==> config.mk <==
export PLATFORM = asap7
export DESIGN_NAME = bcd_frame_collector
export DESIGN_NICKNAME = d
export VERILOG_FILES = /design/src/rtl/bcd_pkg.sv /design/src/rtl/bcd_shift_reg.sv /design/src/rtl/bcd_frame_collector.sv
export SDC_FILE = /design/constraint.sdc
export NUM_CORES = 1
export LEC_CHECK = 0
export BUFFER_PORTS_ARGS = -buffer_cell BUFx2_ASAP7_75t_R
export CAP_MARGIN = 20
export CORE_MARGIN = 1.2
export CORE_UTILIZATION = 58
export CORNER = TC
export CTS_CLUSTER_SIZE = 12
export DETAILED_ROUTE_END_ITERATION = 12
export PLACE_DENSITY = 0.83
export SYNTH_ARGS = -nofsm -noshare
export SYNTH_HDL_FRONTEND = slang
export SYNTH_SLANG_ARGS = --single-unit
==> constraint.sdc <==
# times in ps, capacitances in fF
create_clock -name clk -period 872 [get_ports clk]
set_clock_uncertainty 20 [all_clocks]
set_input_delay 87.2 -clock clk [delete_from_list [all_inputs] [get_ports clk]]
set_output_delay 87.2 -clock clk [all_outputs]
set_load 1 [all_outputs]
==> src/rtl/bcd_pkg.sv <==
// bcd_pkg: shared types for the BCD frame collector and downstream checker.
//   BCD_W             - width of one BCD digit
//   bcd_t             - one BCD digit
//   is_bcd()          - true when the digit is a legal decimal value (0..9)
//   collector_state_t - collector FSM states
package bcd_pkg;

  localparam int BCD_W = 4;

  typedef logic [BCD_W-1:0] bcd_t;

  typedef enum logic {
    FILL = 1'b0,
    HOLD = 1'b1
  } collector_state_t;

  function automatic logic is_bcd(input bcd_t d);
    return (d <= 4'd9);
  endfunction

endpackage

==> src/rtl/bcd_shift_reg.sv <==
// bcd_shift_reg: DIGITS-slot BCD digit shift register.
//   clk, rst_n  - clock, async active-low reset
//   i_shift_en  - shift all slots up by one, slot 0 loads i_din
//   i_clear     - zero every slot (wins over i_shift_en)
//   i_din       - digit entering slot 0
//   o_bcd       - packed slots, slot 0 in the low nibble
module bcd_shift_reg
  import bcd_pkg::*;
#(
  parameter int DIGITS = 48
) (
  input  logic                    clk,
  input  logic                    rst_n,
  input  logic                    i_shift_en,
  input  logic                    i_clear,
  input  bcd_t                    i_din,
  output logic [BCD_W*DIGITS-1:0] o_bcd
);

  logic [DIGITS-1:0][BCD_W-1:0] r_slot;
  logic [DIGITS-1:0][BCD_W-1:0] w_next;

  for (genvar i = 0; i < DIGITS; i++) begin : g_slot
    if (i == 0) begin : g_head
      assign w_next[i] = i_din;
    end else begin : g_body
      assign w_next[i] = r_slot[i-1];
    end

    always_ff @(posedge clk or negedge rst_n) begin
      if (!rst_n)          r_slot[i] <= '0;
      else if (i_clear)    r_slot[i] <= '0;
      else if (i_shift_en) r_slot[i] <= w_next[i];
    end
  end

  assign o_bcd = r_slot;

endmodule

==> src/rtl/bcd_frame_collector.sv <==
// bcd_frame_collector: gathers a serial BCD digit stream (MSD first, framed
// by in_last) into a right-aligned, zero-padded parallel digit vector and
// holds it under a valid/ready handshake.
//   clk, rst_n                - clock, async active-low reset
//   in_valid/in_ready         - input digit handshake
//   in_digit, in_last         - digit and end-of-frame marker
//   out_valid/out_ready       - assembled frame handshake
//   out_bcd                   - packed digits, slot 0 = least significant
//   out_count                 - digits stored (saturates at DIGITS)
//   out_overflow              - frame carried more than DIGITS digits
//   out_bad_digit             - frame carried a digit of 10..15
module bcd_frame_collector
  import bcd_pkg::*;
#(
  parameter int DIGITS = 48,
  parameter int CNT_W  = $clog2(DIGITS + 1)
) (
  input  logic                    clk,
  input  logic                    rst_n,
  input  logic                    in_valid,
  output logic                    in_ready,
  input  logic [BCD_W-1:0]        in_digit,
  input  logic                    in_last,
  output logic                    out_valid,
  input  logic                    out_ready,
  output logic [BCD_W*DIGITS-1:0] out_bcd,
  output logic [CNT_W-1:0]        out_count,
  output logic                    out_overflow,
  output logic                    out_bad_digit
);

  localparam logic [CNT_W-1:0] CNT_MAX = CNT_W'(DIGITS);

  collector_state_t r_state, w_state_nxt;
  logic [CNT_W-1:0] r_count;
  logic             r_overflow;
  logic             r_bad_digit;

  logic w_accept;
  logic w_room;
  logic w_shift;
  logic w_release;

  assign w_accept  = in_valid && in_ready;
  assign w_room    = (r_count < CNT_MAX);
  assign w_shift   = w_accept && w_room;
  // Consumer taking the frame also empties the register for the next one,
  // which is what keeps unused upper slots at zero.
  assign w_release = out_valid && out_ready;

  always_ff @(posedge clk or negedge rst_n) begin
    if (!rst_n) r_state <= FILL;
    else        r_state <= w_state_nxt;
  end

  always_comb begin
    w_state_nxt = r_state;
    in_ready    = 1'b0;
    out_valid   = 1'b0;
    case (r_state)
      FILL: begin
        in_ready = 1'b1;
        if (w_accept && in_last) w_state_nxt = HOLD;
      end
      HOLD: begin
        out_valid = 1'b1;
        if (out_ready) w_state_nxt = FILL;
      end
      default: w_state_nxt = FILL;
    endcase
  end

  always_ff @(posedge clk or negedge rst_n) begin
    if (!rst_n) begin
      r_count     <= '0;
      r_overflow  <= 1'b0;
      r_bad_digit <= 1'b0;
    end else if (w_release) begin
      r_count     <= '0;
      r_overflow  <= 1'b0;
      r_bad_digit <= 1'b0;
    end else if (w_accept) begin
      // Past DIGITS the digit is dropped: the most significant digits win.
      if (w_room) r_count    <= r_count + 1'b1;
      else        r_overflow <= 1'b1;
      if (!is_bcd(in_digit)) r_bad_digit <= 1'b1;
    end
  end

  bcd_shift_reg #(
    .DIGITS (DIGITS)
  ) u_shift_reg (
    .clk        (clk),
    .rst_n      (rst_n),
    .i_shift_en (w_shift),
    .i_clear    (w_release),
    .i_din      (in_digit),
    .o_bcd      (out_bcd)
  );

  assign out_count     = r_count;
  assign out_overflow  = r_overflow;
  assign out_bad_digit = r_bad_digit;

endmodule

==> out/summary.md, run 1 <==
The flow ran to the end, but the final reports show violations. The final reports fail on max-slew violations. The final HPWL from detailed placement was 1680 µm. The average cell area after synthesis was 0.178 µm².

The run gives 1 as the total number of yosys warnings. The tools report the internal power consumption as 0.000385 W. Tracing the worst setup path back leads to its startpoint at r_state. The share of the clock period used by the worst path is 0.545, and the via density per instance is 6.64. The time the final worst path needs with I/O delays and setup came out at 475 ps. The critical path capture point type is a flop. The tool flagged a number of max-cap violations equal to 0. The power density relative to cell area came out at 3870 nW/µm². The count of H-tree levels built during CTS is 1. The tools report the maximum number of pins on one net before global-route repair as 177.

The layout cell share with drive strength beyond 1 is 0.263. The highest cell delay on the worst timing path was 84 ps. On the critical path, the stage with the largest delay is an instance of AO21x2. At the worst endpoint, the required time is 928 ps. The fraction of power spent switching nets was 0.345.

The die covers 287 µm². The antenna diode instance count is 0, and the clock-pin slew of the registers on the worst-case setup and hold paths is 16 ps. The worst slew margin relative to its limit was -0.187. The global route total overflow was 0; the share of total power in combinational logic was 0.217. Clock latency on the worst-skew pair, taken at its later pin, is 94 ps. Setup repair after global routing left no endpoint under its margin. The tools report the M2 track utilization from global routing as 0.241. In this run, post-CTS repair resized a total of 0 instances.

The highest net fanout along the worst path was 118; the core footprint was 207 µm². The logs give 0.205 for the global routing usage on M3 and 1211 for the filler-free cell count of the finished design. After routing, the total negative slack on setup checks comes to 0 ps. The actual slew at the worst max-slew pin is 380 ps, and the total wire length after detailed routing is 2450 µm.

Port buffering added 210 buffers. Summed over all instances, the cell type with the most area after synthesis is DFFASRHQNx1. For this design, the sink count on the clock tree is 201. The fraction of post-synthesis cell area in the top cell type by area works out to 0.622. The critical path in this run is classified as reg -> reg. For this design the static power due to leakage is 98.4 nW. The M4 routing resource usage after global routing was 0.0303. Type of the tightest min-delay check: in -> async. In this run the clock root is driven by a BUFx4.

The total net switching power is 0.000203 W, and the global-route usage over all layers is 0.102. The number of cells in the design after placement is 1162. The maximum vdd ir drop was 0.00145 V; the number of antenna-violating nets in the routed design was 0.

The synthesized design contains 201 register bits. The final layout contains 1099 nets. The kind of cell adding the most delay to the critical path was compound AO/OA/AOI/OAI gates.

Counting the buffers created by CTS gives 24. The first TritonRoute pass finished after 4 iterations. The relative area change from synthesis to final layout was 24.0%. The worst setup path is launched from a flop.

The sequential cell area fraction in the yosys report was 0.622; the total setup violations reported at the end of the flow was 0. The die extent in x is 16.9 µm. For the number of global-route vias before repair, the log shows 7247.

Part of the total power dissipated in the clock network: 0.364. In the post-synthesis netlist, the biggest area contributors are DFFASRHQNx1 (62%), OAI22x1 (21%), INVx1 (7.2%), BUFx6f (1.7%), BUFx3 (1.6%). The gate count of the mapped netlist was 689; the maximum frequency from static timing analysis was 2110 MHz. The count of final max-slew check failures came out at 48. The layer with the highest usage was M2. The run gives 26 as the distinct cell type count after synthesis. The congestion estimate from routability-driven global placement came to 0.558.

The logs give 0 for the remaining design rule violation count and 122 µm² for the synthesized cell area. 211 I/O pins were placed. The tools report the buffer levels on the longest clock path as 3. The die height works out to 16.9 µm. The average routed wire per standard cell is 2.02 µm. The logs give 531 ps for the critical path data arrival time and 53 for the standard-cell row count. In this run, the number of DRC markers left after iteration 0 of detailed routing was 288. Number of hold-slack violations in the final timing report: 0. The startpoint identified for the worst register-to-register timing path is r_state. For the sequential share of power, the log shows 0.419. The buffering stage count on the worst path with inverters included works out to 1.

The global-route wire length before repair is 3830 µm. TritonCTS built the clock tree. For the initial core utilization, the log shows 0.591. Summing over every cut layer, the via total after detailed routing is 8041. Walking the worst path, the cells encountered are NAND2x1 > AO21x2 > BUFx10 > OAI22x1.
==> layout by cell type, fill, tap and decap left out, drive strengths merged <==
| cell type | instances |
|---|---|
| BUF | 262 |
| INV | 203 |
| DFFASRHQN | 201 |
| TIEHI | 201 |
| OAI22 | 176 |
| OA211 | 14 |
| AO21 | 10 |
| NAND2 | 9 |
| OR2 | 6 |
| AOI211 | 5 |
| AND3 | 3 |
| AND2 | 2 |
| OR4 | 2 |
| OA21 | 2 |
| AO22 | 1 |
| OAI21 | 1 |
| NOR3 | 1 |
| NOR2 | 1 |
| XNOR2 | 1 |
| AND4 | 1 |
| OR3 | 1 |
| AOI22 | 1 |
| CKINVDC | 1 |
==> cells by family (layout without fill, tap and decap cells) <==
group	Yosys count	after routing	share of synthesized area
buffers and inverters	250	466	0.115
other	1	201	0.000357
AOI/OAI and AO/OA	210	210	0.242
xor gates and xnor gates	1	1	0.00131
DFF	201	201	0.622
and+or+nand+nor	26	26	0.0195
==> routing by layer <==
| metal | wire, µm | up-vias |
|---|---|---|
| M1 | - | 2848 |
| M4 | 289 | 155 |
| M5 | 105 | 0 |
| M2 | 835 | 4414 |
| M6 | 0 | 0 |
| M3 | 1220 | 624 |
| M7 | 0 | - |
==> state kept, by name, summed over array words and instances, names as in the netlist <==
name,cells
u_shift_reg.o_bcd,192
r_state,1
out_count,6
out_overflow,1
out_bad_digit,1
==> layout make-up <==
| type | instances | area, µm² |
|---|---|---|
| Sequential cell | 201 | 76.2 |
| Fill cell | 1028 | 55.3 |
| Multi-Input combinational cell | 237 | 32.2 |
| Timing Repair Buffer | 222 | 16.6 |
| Inverter | 203 | 8.89 |
| Tie cell | 201 | 8.79 |
| Clock buffer | 40 | 5.72 |
| Tap cell | 106 | 3.09 |
| Clock inverter | 1 | 0.350 |
==> per-stage QoR <==
step	setup slack (ps)	hold slack, ps	instance area (µm²)	utilization	power [W]
after global routing	430	5.21	152	0.733	0.000608
after floorplan	572	35.2	131	-	0.000337
after detailed placement	448	37.0	145	0.701	0.000378
final	397	8.31	152	0.733	0.000588
after CTS	461	7.56	152	0.733	0.000590
after global placement	450	36.3	145	0.701	0.000376
==> worst paths after layout <==
| kind | endpoint | slack (ps) | cells after the start |
|---|---|---|---|
| max | u_shift_reg.o_bcd[61] | 397 | 4 |
| min in group clk | r_state | 11 | 3 |
| min reg2reg | u_shift_reg.o_bcd[163] | 34 | 1 |
| max in group asynchronous | out_count[0] | 604 | 4 |
| max reg2reg | u_shift_reg.o_bcd[61] | 397 | 4 |
| min | u_shift_reg.o_bcd[166] | 8 | 3 |
==> cell usage after synthesis <==
cell,n
AND4x1,1
OR3x1,1
AND3x1,3
OAI21x1,1
AO21x1,10
NOR3x1,1
XNOR2x2,1
OAI22x1,176
BUFx2,8
OR4x1,2
OA21x2,2
AOI22x1,1
OA211x2,14
TIEHIx1,1
INVx1,202
NOR2x1,1
AO22x1,1
NAND2x1,9
BUFx12f,2
BUFx3,23
AND2x2,2
BUFx6f,14
OR2x2,6
DFFASRHQNx1,201
INVx2,1
AOI211x1,5
==> power groups by stage <==
stage | clock network (W) | logic (W) | registers [W]
2_1_floorplan | 0 | 0.0000925 | 0.000244
3_3_place_gp | 0 | 0.000126 | 0.000250
3_5_place_dp | 0 | 0.000128 | 0.000250
4_1_cts | 0.000216 | 0.000129 | 0.000246
5_1_grt | 0.000225 | 0.000136 | 0.000248
6_report | 0.000214 | 0.000128 | 0.000246
==> worst min-delay path, cell delays in order <==
cell	delay, ps
BUFx2	13
BUFx2	16
BUFx5	41
==> what timing repair did <==
| item | CTS | global route |
|---|---|---|
| hold endpoints to repair | 14 | 4 |
| setup buffers | 0 | 0 |
| hold buffers | 7 | 1 |
No activity file was read; power rests on OpenSTA's default activity.
==> inputs of run 2 (changes only) <==
--- a/config.mk
+++ b/config.mk
@@ -5,14 +5,15 @@
 export SDC_FILE = /design/constraint.sdc
 export NUM_CORES = 1
 export LEC_CHECK = 0
+export ABC_AREA = 1
 export BUFFER_PORTS_ARGS = -buffer_cell BUFx2_ASAP7_75t_R
 export CAP_MARGIN = 20
 export CORE_MARGIN = 1.2
-export CORE_UTILIZATION = 58
+export CORE_UTILIZATION = 50
 export CORNER = TC
 export CTS_CLUSTER_SIZE = 12
 export DETAILED_ROUTE_END_ITERATION = 12
-export PLACE_DENSITY = 0.83
+export PLACE_DENSITY = 0.76
 export SYNTH_ARGS = -nofsm -noshare
 export SYNTH_HDL_FRONTEND = slang
 export SYNTH_SLANG_ARGS = --single-unit
==> constraint.sdc (replaced) <==
# times in ps, capacitances in fF
create_clock -name clk -period 400 [get_ports clk]
set_clock_uncertainty 20 [all_clocks]
set_input_delay 40 -clock clk [delete_from_list [all_inputs] [get_ports clk]]
set_output_delay 40 -clock clk [all_outputs]
set_load 1 [all_outputs]
==> out/summary.md, run 2 <==
The flow ran to the end, but the final reports show violations. The final reports fail on negative hold slack. The count of H-tree levels built during CTS came out at 1. The final core area utilization came out at 0.649. Detailed routing placed a total of 290 µm of wire on M4.

The run gives 3 as the count of TritonRoute iterations in the first routing pass. Max-cap violations in this run came to 0. 211 I/O pins were placed. The total number of yosys warnings is 1, and the number of violations reported at the end of detailed-routing iteration 0 is 185.

The number of port buffers came out at 210. The global-route wire length before repair was 4050 µm; the die area was 326 µm². The total clock buffers created by CTS was 24.

Of all nets on the critical path, the largest fanout is 99. For the standard-cell row count, the log shows 57. In this run the deepest clock path goes through 3 buffers. In this run the static leakage power is 107 nW.

The M2 wire length is 936 µm, and the synthesized cell area is 123 µm². The commonest cells after synthesis are DFFASRHQNx1 (201), INVx1 (201), OAI22x1 (178). The maximum number of pins on one net before global-route repair is 100, and the die height is 18.1 µm.

The number of antenna-violating nets in the routed design came out at 0. The gate count of the mapped netlist was 695. The maximum vdd ir drop is 0.00380 V, and the share of the clock period used by the worst path is 0.926.

Count of final max-slew check failures: 0. The worst setup path is of the reg -> reg kind. The fraction of synthesis flops using an asynchronous set or reset pin works out to 1.00. The synthesized design contains 201 register bits.

The multi-input combinational cells in the finished layout cover a total of 32.9 µm². The die extent in x came out at 18.1 µm. In the final design database the tool counted 1143 nets.

The logs give 7556 for the number of global-route vias before repair and -5.31 ps for the worst slack on hold paths. The routed design has 2600 µm of wire. The worst setup path is captured at a flop.

Fraction of post-synthesis cell area in the top cell type by area: 0.621. The internal power consumption is 0.000715 W. The tools report the sequential share of power as 0.367.

Number of hold-slack violations in the final timing report: 5. The setup slack at placement is 83.6 ps, and the maximum frequency from static timing analysis is 2700 MHz. The fraction of power spent switching nets was 0.370.

The path class of the tightest hold or removal check is in -> async. The global-route usage over all layers was 0.0944; the average cell area after synthesis was 0.177 µm². The register with the most flip-flops in the layout has 192 of them. The run gives 8295 as the total number of vias.

Global routing finished with a remaining overflow of 0. After detailed routing, the M3 layer carries 1270 µm of wire. The logs give 0.204 for the worst slew margin relative to its limit and 156 µm² for the post-route standard cell area excluding fillers. Setup repair after global routing left no endpoint under its margin. The repair_antennas step left the layout with diodes totalling 0. Leaving out fill and tap cells, the most frequent cell in the layout is BUFx2.

After detailed placement, the total cell area comes to 148 µm². The relative area change from synthesis to final layout came out at 27.0%. The worst setup path is launched from a flop. The tools report the first element of the critical path as r_state. For the pin with the worst max-slew slack, the measured transition is 255 ps. By area the synthesized netlist is led by DFFASRHQNx1 (62%), OAI22x1 (21%), INVx1 (7.2%), BUFx6f (1.9%), BUFx3 (1.6%). The share of synthesized cell area in full adder, half adder and majority cells works out to 0. Among all flip-flop cells after synthesis, the most frequent one is DFFASRHQNx1. The core region is 240 µm². The total net switching power came out at 0.000420 W. After legalization and detailed placement, the total HPWL measured 1830 µm. TritonCTS built the clock tree.

The largest total area in the synthesized netlist belongs to DFFASRHQNx1. The share of synthesized cell area in and, or, nand and nor gates was 0.0326; the part of the total power dissipated in the clock network was 0.402. The CTS root buffer is BUFx4. The final RePlAce weighted congestion is 0.583.

The storage element area was 76.2 µm². Adding up every negative setup slack in the final design gives 0 ps. Filler cell count in the final layout: 1244.

Setup violations remaining at the end of the flow were counted as 0. In this run the post-CTS setup repair buffer count came out at 0. Main combinational cell family by area after synthesis: compound AO/OA/AOI/OAI gates. The required time reported for the critical path endpoint came out at 444 ps.

The xor-xnor portion of the synthesized cell area was 0; the distinct cell type count after synthesis was 23. The insertion delay to the later sink of the worst-skew pair came out at 95 ps. The initial core utilization came out at 0.511.

The share of total power in combinational logic is 0.231, and the average routed wire per standard cell is 2.06 µm. For the remaining design rule violation count, the log shows 0. Critical register-to-register path startpoint: r_state. Highest metal layer used by the detailed router: M5. Dividing the detail-routed via count by the number of cells gives 6.57.

Leaving out fill and tap cells, the most frequent cells in the layout are BUFx2 (254), INVx1 (201), DFFASRHQNx1 (201), TIEHIx1 (201), OAI22x1 (178). In this run the power density over the cells is 7280 nW/µm². The design draws 0.00114 W. The layout cell share with drive strength beyond 1 is 0.276, and the final setup slack of the worst path is 29.7 ps.

The clock-pin slew of the registers on the worst-case setup and hold paths came out at 16 ps. The count of clock tree sinks was 201; the post-synthesis compound-gate area fraction was 0.236. The sequential cell area fraction in the yosys report came out at 0.621. STA puts the critical path data arrival time at 414 ps.

The time the final worst path needs with I/O delays and setup works out to 370 ps.
[run 2: cell type report]
type | instances | share of cell area
tie cells | 201 | 0.0564
repair buffers | 256 | 0.128
flip-flops and latches | 201 | 0.489
clock buffers | 41 | 0.0363
multi-input cells | 247 | 0.211
well taps | 114 | 0.0213
inverters | 203 | 0.0575
[run 2: final timing paths]
path	to	slack [ps]	cells after the start
worst min-delay path	u_shift_reg.o_bcd[28]	-5	5
worst min register to register	u_shift_reg.o_bcd[191]	36	1
min in group clk	out_overflow	6	5
worst max-delay path	u_shift_reg.o_bcd[175]	30	5
max in group asynchronous	u_shift_reg.o_bcd[117]	299	6
worst max register to register	u_shift_reg.o_bcd[175]	30	5
[run 2: kinds of logic after synthesis]
| logic type | Yosys count |
|---|---|
| AO/OA/AOI/OAI | 206 |
| buffers and inverters | 246 |
| flip-flops | 201 |
| other | 1 |
| AND/OR/NAND/NOR | 41 |
[run 2: through the flow]
step,hold WS (ps),cells
floorplan,-1.16,895
global route,1.56,1263
detailed placement,36.6,1189
CTS,1.36,1263
finish,-5.31,1263
global placement,36.0,1189
[run 2: what timing repair did]
| action | in CTS | in global routing |
|---|---|---|
| endpoints found under the hold margin | 100 | 0 |
| endpoints found under the setup margin | 0 | 0 |
| hold buffers | 33 | 0 |
[run 2: power by group through the flow]
stage	logic (W)	registers, W	clock network [W]
3_5_place_dp	0.000252	0.000426	0
4_1_cts	0.000263	0.000417	0.000460
2_1_floorplan	0.000213	0.000420	0
5_1_grt	0.000276	0.000419	0.000479
3_3_place_gp	0.000252	0.000425	0
6_report	0.000262	0.000417	0.000456
[run 2: per-layer routing]
metal  vias to the layer above  track usage
M2                        4642        0.225
M4                         154       0.0282
M1                        2921            -
M3                         578        0.189
M7                           -            0
M5                           0       0.0226
M6                           0            0
[run 2: worst max-delay path, stage by stage (launching register included)]
cell	delay (ps)
DFFASRHQNx1	73
INVx2	19
NAND2x2	36
OAI21x1	31
BUFx24	41
OAI22x1	37
